$ cat src/rtl/mainreg_pkg.sv
// Shared encodings and constant-port helper for the parametrised main register file.
package mainreg_pkg;

    typedef enum logic [1:0] {
        CS_ZERO = 2'b00,
        CS_ONES = 2'b01,
        CS_ONE  = 2'b10,
        CS_RSVD = 2'b11
    } csel_e;

    typedef enum logic [1:0] {
        IX_NONE = 2'b00,
        IX_INC  = 2'b01,
        IX_DEC  = 2'b10,
        IX_NOP  = 2'b11
    } ixop_e;

    // Bit 'pos' of the constant selected by csel; evaluated per bit so it fits any width.
    function automatic logic const_bit(input logic [1:0] csel, input int unsigned pos);
        case (csel)
            CS_ONES: return 1'b1;
            CS_ONE:  return (pos == 0);
            default: return 1'b0;
        endcase
    endfunction

endpackage

$ cat src/rtl/mainreg_gen_regn_bit.sv
// WIDTH-bit general register with load enable and asynchronous active-low clear.
module regn_bit #(
    parameter int WIDTH = 8
) (
    input  logic             CLK,
    input  logic             CLEAR_N,
    input  logic             LOAD,
    input  logic [WIDTH-1:0] D,
    output logic [WIDTH-1:0] Q
);

    logic [WIDTH-1:0] r_q;

    // NOTE: state is updated with <= so every flop samples pre-edge values, whatever the block order.
    always_ff @(posedge CLK or negedge CLEAR_N) begin
        if (!CLEAR_N) begin
            r_q <= '0;
        end else if (LOAD) begin
            r_q <= D;
        end
    end

    assign Q = r_q;

endmodule

$ cat src/rtl/mainreg_gen.sv
// NREG x WIDTH register file: one write port, two read ports, constant port, and an
// index register (top entry) with post-increment/decrement and a registered wrap flag.
module mainreg_gen
    import mainreg_pkg::*;
#(
    parameter  int WIDTH  = 8,
    parameter  int NREG   = 4,
    parameter  int BYPASS = 1,
    localparam int AW     = $clog2(NREG)
) (
    input  logic                  CLK,
    input  logic                  RESET,
    input  logic [WIDTH-1:0]      IN,
    input  logic                  MRWE,
    input  logic [AW-1:0]         WA,
    input  logic [AW-1:0]         RA,
    input  logic [AW-1:0]         RB,
    input  logic [1:0]            CSEL,
    input  logic [1:0]            IXOP,
    output logic [WIDTH-1:0]      OUTA,
    output logic [WIDTH-1:0]      OUTB,
    output logic [WIDTH-1:0]      OUTC,
    output logic [WIDTH-1:0]      OIX,
    output logic                  IXC,
    output logic [NREG*WIDTH-1:0] ODUMP
);

    localparam logic [AW-1:0] IX_ADDR = AW'(NREG - 1);

    logic [WIDTH-1:0] w_regs [NREG];
    logic             w_ix_wr;
    logic [WIDTH-1:0] r_ix;
    logic             r_ixc;

    for (genvar g = 0; g < NREG - 1; g++) begin : g_gpr
        regn_bit #(.WIDTH(WIDTH)) u_reg (
            .CLK     (CLK),
            .CLEAR_N (RESET),
            .LOAD    (MRWE && (WA == AW'(g))),
            .D       (IN),
            .Q       (w_regs[g])
        );
    end

    assign w_ix_wr = MRWE && (WA == IX_ADDR);

    // A write to IX takes priority over any index op and always clears the wrap flag.
    always_ff @(posedge CLK or negedge RESET) begin
        if (!RESET) begin
            r_ix  <= '0;
            r_ixc <= 1'b0;
        end else if (w_ix_wr) begin
            r_ix  <= IN;
            r_ixc <= 1'b0;
        end else begin
            case (IXOP)
                IX_INC: begin
                    r_ix  <= r_ix + WIDTH'(1);
                    r_ixc <= (r_ix == '1);
                end
                IX_DEC: begin
                    r_ix  <= r_ix - WIDTH'(1);
                    r_ixc <= (r_ix == '0);
                end
                default: ;
            endcase
        end
    end

    assign w_regs[NREG-1] = r_ix;
    assign OIX            = r_ix;
    assign IXC            = r_ixc;

    // Forwarding uses the raw write data only; an IX inc/dec result is never bypassed.
    assign OUTA = ((BYPASS != 0) && MRWE && (WA == RA)) ? IN : w_regs[RA];
    assign OUTB = ((BYPASS != 0) && MRWE && (WA == RB)) ? IN : w_regs[RB];

    for (genvar g = 0; g < WIDTH; g++) begin : g_const
        assign OUTC[g] = const_bit(CSEL, g);
    end

    for (genvar g = 0; g < NREG; g++) begin : g_dump
        assign ODUMP[g*WIDTH +: WIDTH] = w_regs[g];
    end

endmodule

$ cat config.mk
export PLATFORM = ihp-sg13g2
export DESIGN_NAME = mainreg_gen
export DESIGN_NICKNAME = d
export VERILOG_FILES = /design/src/rtl/mainreg_pkg.sv /design/src/rtl/mainreg_gen_regn_bit.sv /design/src/rtl/mainreg_gen.sv
export SDC_FILE = /design/constraint.sdc
export NUM_CORES = 1
export LEC_CHECK = 0
export ABC_AREA = 1
export BUFFER_PORTS_ARGS = -buffer_cell sg13g2_buf_2
export CORE_MARGIN = 24
export CORE_UTILIZATION = 45
export DETAILED_ROUTE_END_ITERATION = 10
export GPL_ROUTABILITY_DRIVEN = 0
export HOLD_SLACK_MARGIN = 0.06
export PLACE_DENSITY_LB_ADDON = 0.25
export RECOVER_POWER = 25
export REMOVE_ABC_BUFFERS = 1
export SKIP_CTS_REPAIR_TIMING = 1
export SYNTH_ARGS = -nofsm -noshare
export SYNTH_HDL_FRONTEND = slang
export SYNTH_HIERARCHICAL = 1
export SYNTH_SLANG_ARGS = --single-unit
$ cat constraint.sdc
create_clock -name CLK -period 2.3 [get_ports CLK]
set_clock_uncertainty 0.15 [all_clocks]
set_input_delay 0.69 -clock CLK [delete_from_list [all_inputs] [get_ports CLK]]
set_output_delay 0.69 -clock CLK [all_outputs]
set_load 0.1 [all_outputs]
==> flow_metrics.tcl, run 1 <==
set metrics [dict create \
    diodes 0 \
    drv_fanout 0 \
    layout.cells.non_filler 502 \
    cp-end-kind "output pin" \
    hold_path.class "flop to flop" \
    cp_max_fo 8 \
    cts_buffers 9 \
    cts_tree "done" \
    final_cell_mix "buf_2, o21ai_1, nand2_1" \
    regToRegSetupSlack_ns 0.89 \
    wl_um 12900 \
    wl_metal3_um 5950 \
    io_buffers 85 \
    nWellTaps 0 \
    drc_errors 0 \
    fmax_mhz 425 \
    mappedNetlistArea_sq_um 4850 \
    drive_gt1_share_pct 36.7 \
    clk_latency_ns 0.22 \
    core-area_sq_um 10200 \
    row_count 26 \
    antenna_found_initial 0 \
    final_common_cell "buf_2" \
    cp.arrival_ns 1.52 \
    hold_slack_ns 0.155 \
    violations "negative setup slack" \
    layout.nets 518 \
    cap_violations 0 \
    route.metal4.wl_um 476 \
    grt_overflow_total 0 \
    relSlewSlack_pct 89.4 \
    place_inst 485 \
    grt_max_degree 9 \
    synth.distinct_cells 26 \
    wire_per_inst_um 25.7 \
    die_h_um 152 \
    finalSetupViolCount 10 \
    rsz0062_at_grt "yes" \
    hold_violations 0 \
    dieArea_sq_um 23000 \
    cts_sinks 33 \
    syn_area_per_cell_sq_um 12.8 \
    route.layer.metal2.wl_um 6350 \
    start_kind "input pin" \
    synth-seq-cells 33 \
    yosys_warnings 6 \
    p_leak_nw 282 \
    cts_htree_levels 3 \
    status "finished, violations left" \
    die_w_um 152 \
    ioPinCount 86 \
    ys_seq_area_share_pct 33.4 \
    path_clk_slew_ns 0.04 \
    area_growth_pct 36.5 \
    required_ns 1.46 \
    drtIter0Drc 257 \
    grt_pass1_vias 2896 \
    drv_slew 0 \
    dominantRegCellSynth "dfrbpq_1" \
    tightest_slew_ns 0.266 \
    postRouteAntennaNets 0 \
    fin_ws_ns -0.0557 \
    peakVddDrop_mv 12.0 \
    grt_use_total_pct 7.42 \
    syn_inst 380 \
    p_per_area_nw_per_um2 481 \
    first_pass_iters 4 \
    dr_total_vias 2910 \
    grt_pass1_wl_um 19400 \
    period_minus_slack_ns 2.36 \
    crit_type "input pin to output pin" \
    initial_core_util_pct 47.6 \
    fin_crit_sh_pct 102 \
    clockBufferDepth 2 \
    dp_worst_setup_slack_ns -0.0760 \
    cts_root_buffer "buf_4" \
    via_per_inst 5.80 \
    dp_hpwl_um 10500 \
]
## Yosys cell counts, types with 8 or more instances
cell / number / share of area (%)
inv_1: 32 / 3.6
nand2_1: 67 / 10
o21ai_1: 73 / 14
buf_1: 24 / 3.6
xnor2_1: 11 / 3.3
nor2_1: 24 / 3.6
nand2_2: 53 / 12
nand3_1: 8 / 1.5
dfrbpq_1: 33 / 33
a21oi_1: 22 / 4.1
## flip-flops by register name (all words and copies together), names as in the netlist
signal,flops
OIX,8
IXC,1
g_gpr.u_reg/Q,24
## per-stage QoR
step           util (%)  TNS (ns)  instance area [sq um]  power (W)
2_1_floorplan         -    -33.38                   4500    0.00229
3_3_place_gp       61.7    -0.715                   6290    0.00286
3_5_place_dp       61.7    -0.717                   6290    0.00288
4_1_cts            63.4    -0.827                   6460    0.00318
5_1_grt            64.9     -1.43                   6620    0.00331
6_report           64.9    -0.270                   6620    0.00318
## worst paths after layout
check | startpoint | end | cells after the start
max | RA[1] | OUTA[6] | 7
max in group asynchronous | RESET | g_gpr[1].u_reg/Q[4] | 3
min in group asynchronous | RESET | OIX[0] | 1
min reg2reg | IXC | IXC | 2
max reg2reg | OIX[3] | OIX[6] | 10
min | IXC | IXC | 2
## cell families (layout without fill, tap and decap cells)
group	Yosys count	after routing	synth area share (%)
xor gates and xnor gates	14	14	4.19
AOI/OAI and AO/OA	98	98	18.7
DFF	33	33	33.4
buffers and inverters	66	188	13.0
and+or+nand+nor	169	169	30.7
## worst max-delay path, cell delays in order
cell and delay, ns:
buf_2 0.06, xnor2_1 0.09, nand3_1 0.12, buf_1 0.10
buf_8 0.09, o21ai_1 0.21, buf_16 0.15
## layout make-up
type	count	area, sq um
clock buffer	9	131
clock inverter	7	38.1
timing repair buffer	136	1930
multi-input combinational	281	2600
sequential	33	1620
inverter	36	307
fill	531	3570
## power by group
part / switching (W) / total [W] / internal [W]
logic: 0.00128 / 0.00180 / 0.000525
registers: 0.000132 / 0.00108 / 0.000944
clock network: 0.000152 / 0.000305 / 0.000152
total: 0.00156 / 0.00318 / 0.00162
## per-layer routing
metal   track usage, %  vias up  share of wire (%)
Metal3            12.3       84                 46
Metal2            17.8     1342                 49
Metal5               0        -               0.79
Metal1               -     1479                  -
Metal4           0.155        5                3.7
Note: power is estimated with default switching activity, not from simulation.
==> inputs of run 2 (changes only) <==
Settings changed: PLACE_DENSITY_LB_ADDON 0.25 to 0.1.
==> run 2 against run 1 <==
The run still ends with negative setup slack unresolved. Register-to-register slack is essentially flat. Combinational power is essentially flat. Die area is the same. Via count grew 2.9%. Clock power is essentially flat. Sequential power is essentially flat. Final area grew 2.3%. Non-clock buffer count grew 2. Worst setup slack gained 0.039 ns. First-iteration DRC count shrank 19%. Clock-buffer cell count is the same. Highest routed layer is now Metal4.
==> flow_metrics.tcl, run 2 (synthesis results as in run 1) <==
set metrics [dict create \
    p_leak_nw 278 \
    tightest_slew_ns 0.422 \
    row_count 26 \
    fin_crit_sh_pct 101 \
    initial_core_util_pct 47.6 \
    final_cell_mix "buf_2, o21ai_1, nand2_1" \
    wl_um 13500 \
    cap_violations 0 \
    regToRegSetupSlack_ns 0.90 \
    fin_ws_ns -0.0164 \
    final_common_cell "buf_2" \
    largest_register_ffs 24 \
    nWellTaps 0 \
    drtIter0Drc 209 \
    cp-end-kind "output pin" \
    rr_startpoint "OIX[3]" \
    grt_overflow_total 0 \
    peakVddDrop_mv 13.1 \
    wire_per_inst_um 26.7 \
    grt_max_degree 9 \
    min_from "g_gpr[2].u_reg/Q[1]" \
    cp.arrival_ns 1.48 \
    layout.cells.non_filler 504 \
    drc_errors 0 \
    ioPinCount 86 \
    grt_pass1_wl_um 20000 \
    drive_gt1_share_pct 38.7 \
    hold_path.class "flop to flop" \
    grt_pass1_vias 2867 \
    hold_end "g_gpr[2].u_reg/Q[1]" \
    holdPathStages 2 \
    wl_metal3_um 5940 \
    cts_htree_levels 3 \
    clk_latency_ns 0.22 \
    route.metal4.wl_um 500 \
    fmax_mhz 432 \
    period_minus_slack_ns 2.32 \
    start_kind "input pin" \
    crit_type "input pin to output pin" \
    status "finished, violations left" \
    route.layer.metal2.wl_um 7030 \
    place_inst 487 \
    totalNegativeSetupSlack_ns -0.0164 \
    io_buffers 85 \
    cts_sinks 33 \
    hold_violations 0 \
    required_ns 1.46 \
    postRouteAntennaNets 0 \
    relSlewSlack_pct 83.2 \
    p_per_area_nw_per_um2 474 \
    grt_use_total_pct 7.62 \
    area_growth_pct 39.6 \
    diodes 0 \
    dieArea_sq_um 23000 \
    path_clk_slew_ns 0.04 \
    cp_max_fo 8 \
    dp_hpwl_um 10700 \
    via_per_inst 5.94 \
    cts_buffers 9 \
    placed_area_sq_um 6360 \
    cts_tree "done" \
    antenna_found_initial 0 \
    drv_slew 0 \
    layout.nets 520 \
    dp_worst_setup_slack_ns -0.0708 \
    final_area_sq_um 6770 \
    drv_fanout 0 \
    die_w_um 152 \
    reg2reg_depth 10 \
    rsz0062_at_grt "yes" \
    core-area_sq_um 10200 \
    dr_total_vias 2994 \
    post-route-util_pct 66.4 \
    cts_root_buffer "buf_4" \
    die_h_um 152 \
    first_pass_iters 4 \
    finalSetupViolCount 1 \
    violations "negative setup slack" \
    r2r-end "OIX[6]" \
    clockBufferDepth 2 \
]
[run 2: area by class of cell]
class | count | area [sq um]
clock buffer | 9 | 131
clock inverter | 7 | 38.1
fill | 514 | 3420
inverter | 36 | 308
multi-input combinational | 281 | 2610
sequential | 33 | 1620
timing repair buffer | 138 | 2060
[run 2: worst max-delay path by stage]
| stage | from | endpoint | slack [ns] | cells past startpoint |
|---|---|---|---|---|
| 5_1_grt | WA[0] | OUTB[2] | -0.07 | 7 |
| 2_1_floorplan | CSEL[0] | OUTC[1] | -3.31 | 1 |
| 3_5_place_dp | RB[0] | OUTB[1] | -0.07 | 9 |
| 6_report | MRWE | OUTB[2] | -0.02 | 8 |
| 4_1_cts | RB[0] | OUTB[2] | -0.08 | 10 |
| 3_3_place_gp | RB[0] | OUTB[1] | -0.06 | 9 |
[run 2: worst max-delay path: stages]
cell     delay, ns
buf_16        0.06
inv_8         0.02
o21ai_1       0.09
nand3_1       0.14
buf_4         0.14
o21ai_1       0.13
buf_2         0.13
buf_16        0.09
[run 2: layer usage]
| layer | track usage [%] | up-vias | share of wire [%] |
|---|---|---|---|
| Metal5 | 0 | - | 0 |
| Metal4 | 0.252 | 0 | 3.7 |
| Metal2 | 18.8 | 1405 | 52 |
| Metal3 | 12.2 | 104 | 44 |
| Metal1 | - | 1485 | - |
[run 2: through the flow]
stage | power, W | hold WS, ns
2_1_floorplan | 0.00229 | 0.400
3_3_place_gp | 0.00288 | 0.140
3_5_place_dp | 0.00289 | 0.143
4_1_cts | 0.00320 | 0.155
5_1_grt | 0.00333 | 0.171
6_report | 0.00321 | 0.154
[run 2: power breakdown]
| part | internal (W) | switching, W |
|---|---|---|
| Sequential | 0.000944 | 0.000133 |
| Combinational | 0.000541 | 0.00128 |
| Clock | 0.000153 | 0.000155 |
| Total | 0.00164 | 0.00157 |
==> inputs of run 3 (changes only) <==
Settings changed: SYNTH_HIERARCHICAL 1 to not set.
==> run 3 against run 2 <==
The run still ends with negative setup slack unresolved. Via count is 4.2% lower. Flip-flop and latch count stayed put. Die area is 7.2% lower. Worst hold slack worse by 0.00090 ns. First-iteration DRC count is 4.8% lower. Maximum frequency is 1.5% lower. Worst setup slack worse by 0.034 ns. Global-route usage is 0.11 points higher. Wire length is 8.7% lower. Sequential power is 5% lower. Non-clock buffer count is 10 higher.
==> flow_metrics.tcl, run 3 <==
set metrics [dict create \
    totalNegativeSetupSlack_ns -0.270 \
    p_leak_nw 234 \
    antenna_found_initial 0 \
    grt_max_degree 9 \
    p_per_area_nw_per_um2 479 \
    cp-end-kind "output pin" \
    tightest_slew_ns 0.254 \
    grt_overflow_total 0 \
    die_h_um 146 \
    dieArea_sq_um 21400 \
    cp.arrival_ns 1.51 \
    final_area_sq_um 6440 \
    drtIter0Drc 199 \
    crit_chain "buf_16, xnor2_1, nand3_1, buf_4, o21ai_1, buf_16" \
    die_w_um 146 \
    place_inst 470 \
    period_minus_slack_ns 2.35 \
    finalSetupViolCount 9 \
    multi_input_area_sq_um 2300 \
    wire_per_inst_um 25.1 \
    post-synth-top-count-cell "o21ai_1" \
    postRouteAntennaNets 0 \
    cap_violations 0 \
    io_buffers 85 \
    path_clk_slew_ns 0.04 \
    dr_total_vias 2869 \
    wl_um 12300 \
    initial_core_util_pct 46.9 \
    cts_tree "done" \
    fin_ws_ns -0.0506 \
    synth-seq-cells 33 \
    cts_htree_levels 3 \
    peakVddDrop_mv 5.42 \
    final_cell_mix "o21ai_1, buf_2, nand2_1" \
    dp_hpwl_um 9980 \
    final_common_cell "o21ai_1" \
    drive_gt1_share_pct 27.8 \
    status "finished, violations left" \
    area_growth_pct 48.3 \
    fmax_mhz 425 \
    dominantRegCellSynth "dfrbpq_1" \
    crit_top_cell "buf_16" \
    grt_pass1_wl_um 18500 \
    dp_worst_setup_slack_ns -0.102 \
    rsz0062_at_grt "yes" \
    post_synth_most_frequent_cells "o21ai_1, nand2_1, inv_1, dfrbpq_1, buf_1" \
    nWellTaps 0 \
    synth.area.top_cells "dfrbpq_1, o21ai_1, nand2_1" \
    regArea_sq_um 1620 \
    required_ns 1.46 \
    hold_violations 0 \
    row_count 25 \
    grt_pass1_vias 2827 \
    cts_buffers 9 \
    layout.cells.non_filler 490 \
    start_kind "input pin" \
    cts_sinks 33 \
    crit_type "input pin to output pin" \
    ys_seq_area_share_pct 37.2 \
    cts_root_buffer "buf_4" \
    yosys_warnings 1 \
    cp_top_family "buffers and inverters" \
    drv_slew 0 \
    syn_inst 358 \
    first_pass_iters 4 \
    drc_errors 0 \
    fin_crit_sh_pct 102 \
    via_per_inst 5.86 \
    largest_register_ffs 24 \
    hold_path.class "flop to flop" \
    synth_top_area_cell "dfrbpq_1" \
    drv_fanout 0 \
    syn_area_per_cell_sq_um 12.1 \
    violations "negative setup slack" \
    synth_top_area_share_pct 37.2 \
    ioPinCount 86 \
    clockBufferDepth 2 \
    diodes 0 \
    path_buf_inv 3 \
    relSlewSlack_pct 89.9 \
    layout.nets 506 \
    fillCellCount 468 \
    cp_slowest_cell "o21ai_1" \
    synth.distinct_cells 24 \
    cp_max_fo 7 \
    grt_use_total_pct 7.72 \
    clk_latency_ns 0.22 \
    mappedNetlistArea_sq_um 4340 \
    core-area_sq_um 9250 \
    max_stage_delay_ns 0.23 \
    placed_area_sq_um 6020 \
]
-- run 3: changes by cell type after synthesis, moves of 2 or more --
cell	delta
buf_16	-3
buf_1	+5
xor2_1	-2
nand2_2	-49
nor2b_1	+2
inv_16	-3
a21o_1	+2
o21ai_1	+25
inv_1	+2
-- run 3: area by class of cell --
| cell class | instances | share of cell area, % |
|---|---|---|
| Inverter | 35 | 3.21 |
| Clock inverter | 7 | 0.592 |
| Clock buffer | 9 | 2.03 |
| Multi-Input combinational cell | 258 | 35.7 |
| Sequential cell | 33 | 25.1 |
| Timing Repair Buffer | 148 | 33.3 |
-- run 3: through the flow --
step	hold WS, ns	total power, W	util (%)
floorplan	0.408	0.00219	-
global route	0.180	0.00322	69.6
detailed placement	0.143	0.00278	65.1
global placement	0.143	0.00276	65.1
CTS	0.155	0.00308	66.9
finish	0.153	0.00308	69.6
-- run 3: metal layers --
layer   global-route usage, %  up-vias  wire, um
Metal3                   12.3      111      5480
Metal4                  0.746        2       903
Metal1                      -     1456         -
Metal2                   18.7     1300      5920
Metal5                      0        -        14
-- run 3: worst paths after layout --
| check | start | end | slack [ns] | cells past startpoint |
|---|---|---|---|---|
| max | RA[1] | OUTA[2] | -0.05 | 6 |
| min reg2reg | IXC | IXC | 0.15 | 2 |
| max reg2reg | OIX[3] | OIX[7] | 0.86 | 10 |
| min | IXC | IXC | 0.15 | 2 |
| max in group asynchronous | RESET | g_gpr[2].u_reg.Q[4] | 0.89 | 3 |
| min in group asynchronous | RESET | OIX[6] | 0.58 | 1 |
-- run 3: logic make-up (layout without fill, tap and decap cells) --
kind of cell / Yosys count / in the layout / synth area share [%]
compound gates: 127 / 127 / 27.1
flops: 33 / 33 / 37.2
xor+xnor: 11 / 11 / 3.68
buf+inv: 67 / 199 / 9.99
simple gates: 120 / 120 / 22.0
-- run 3: worst min-delay path, delay by kind of cell, from the launching register on --
kind | cells | cell delay, ns
DFF | 1 | 0.18
AOI/OAI and AO/OA | 1 | 0.06
buffers and inverters | 1 | 0.04
-- run 3: power breakdown --
group	internal (W)	switching (W)
combinational	0.000518	0.00123
clock	0.000152	0.000147
sequential	0.000932	0.0000984
total	0.00160	0.00148
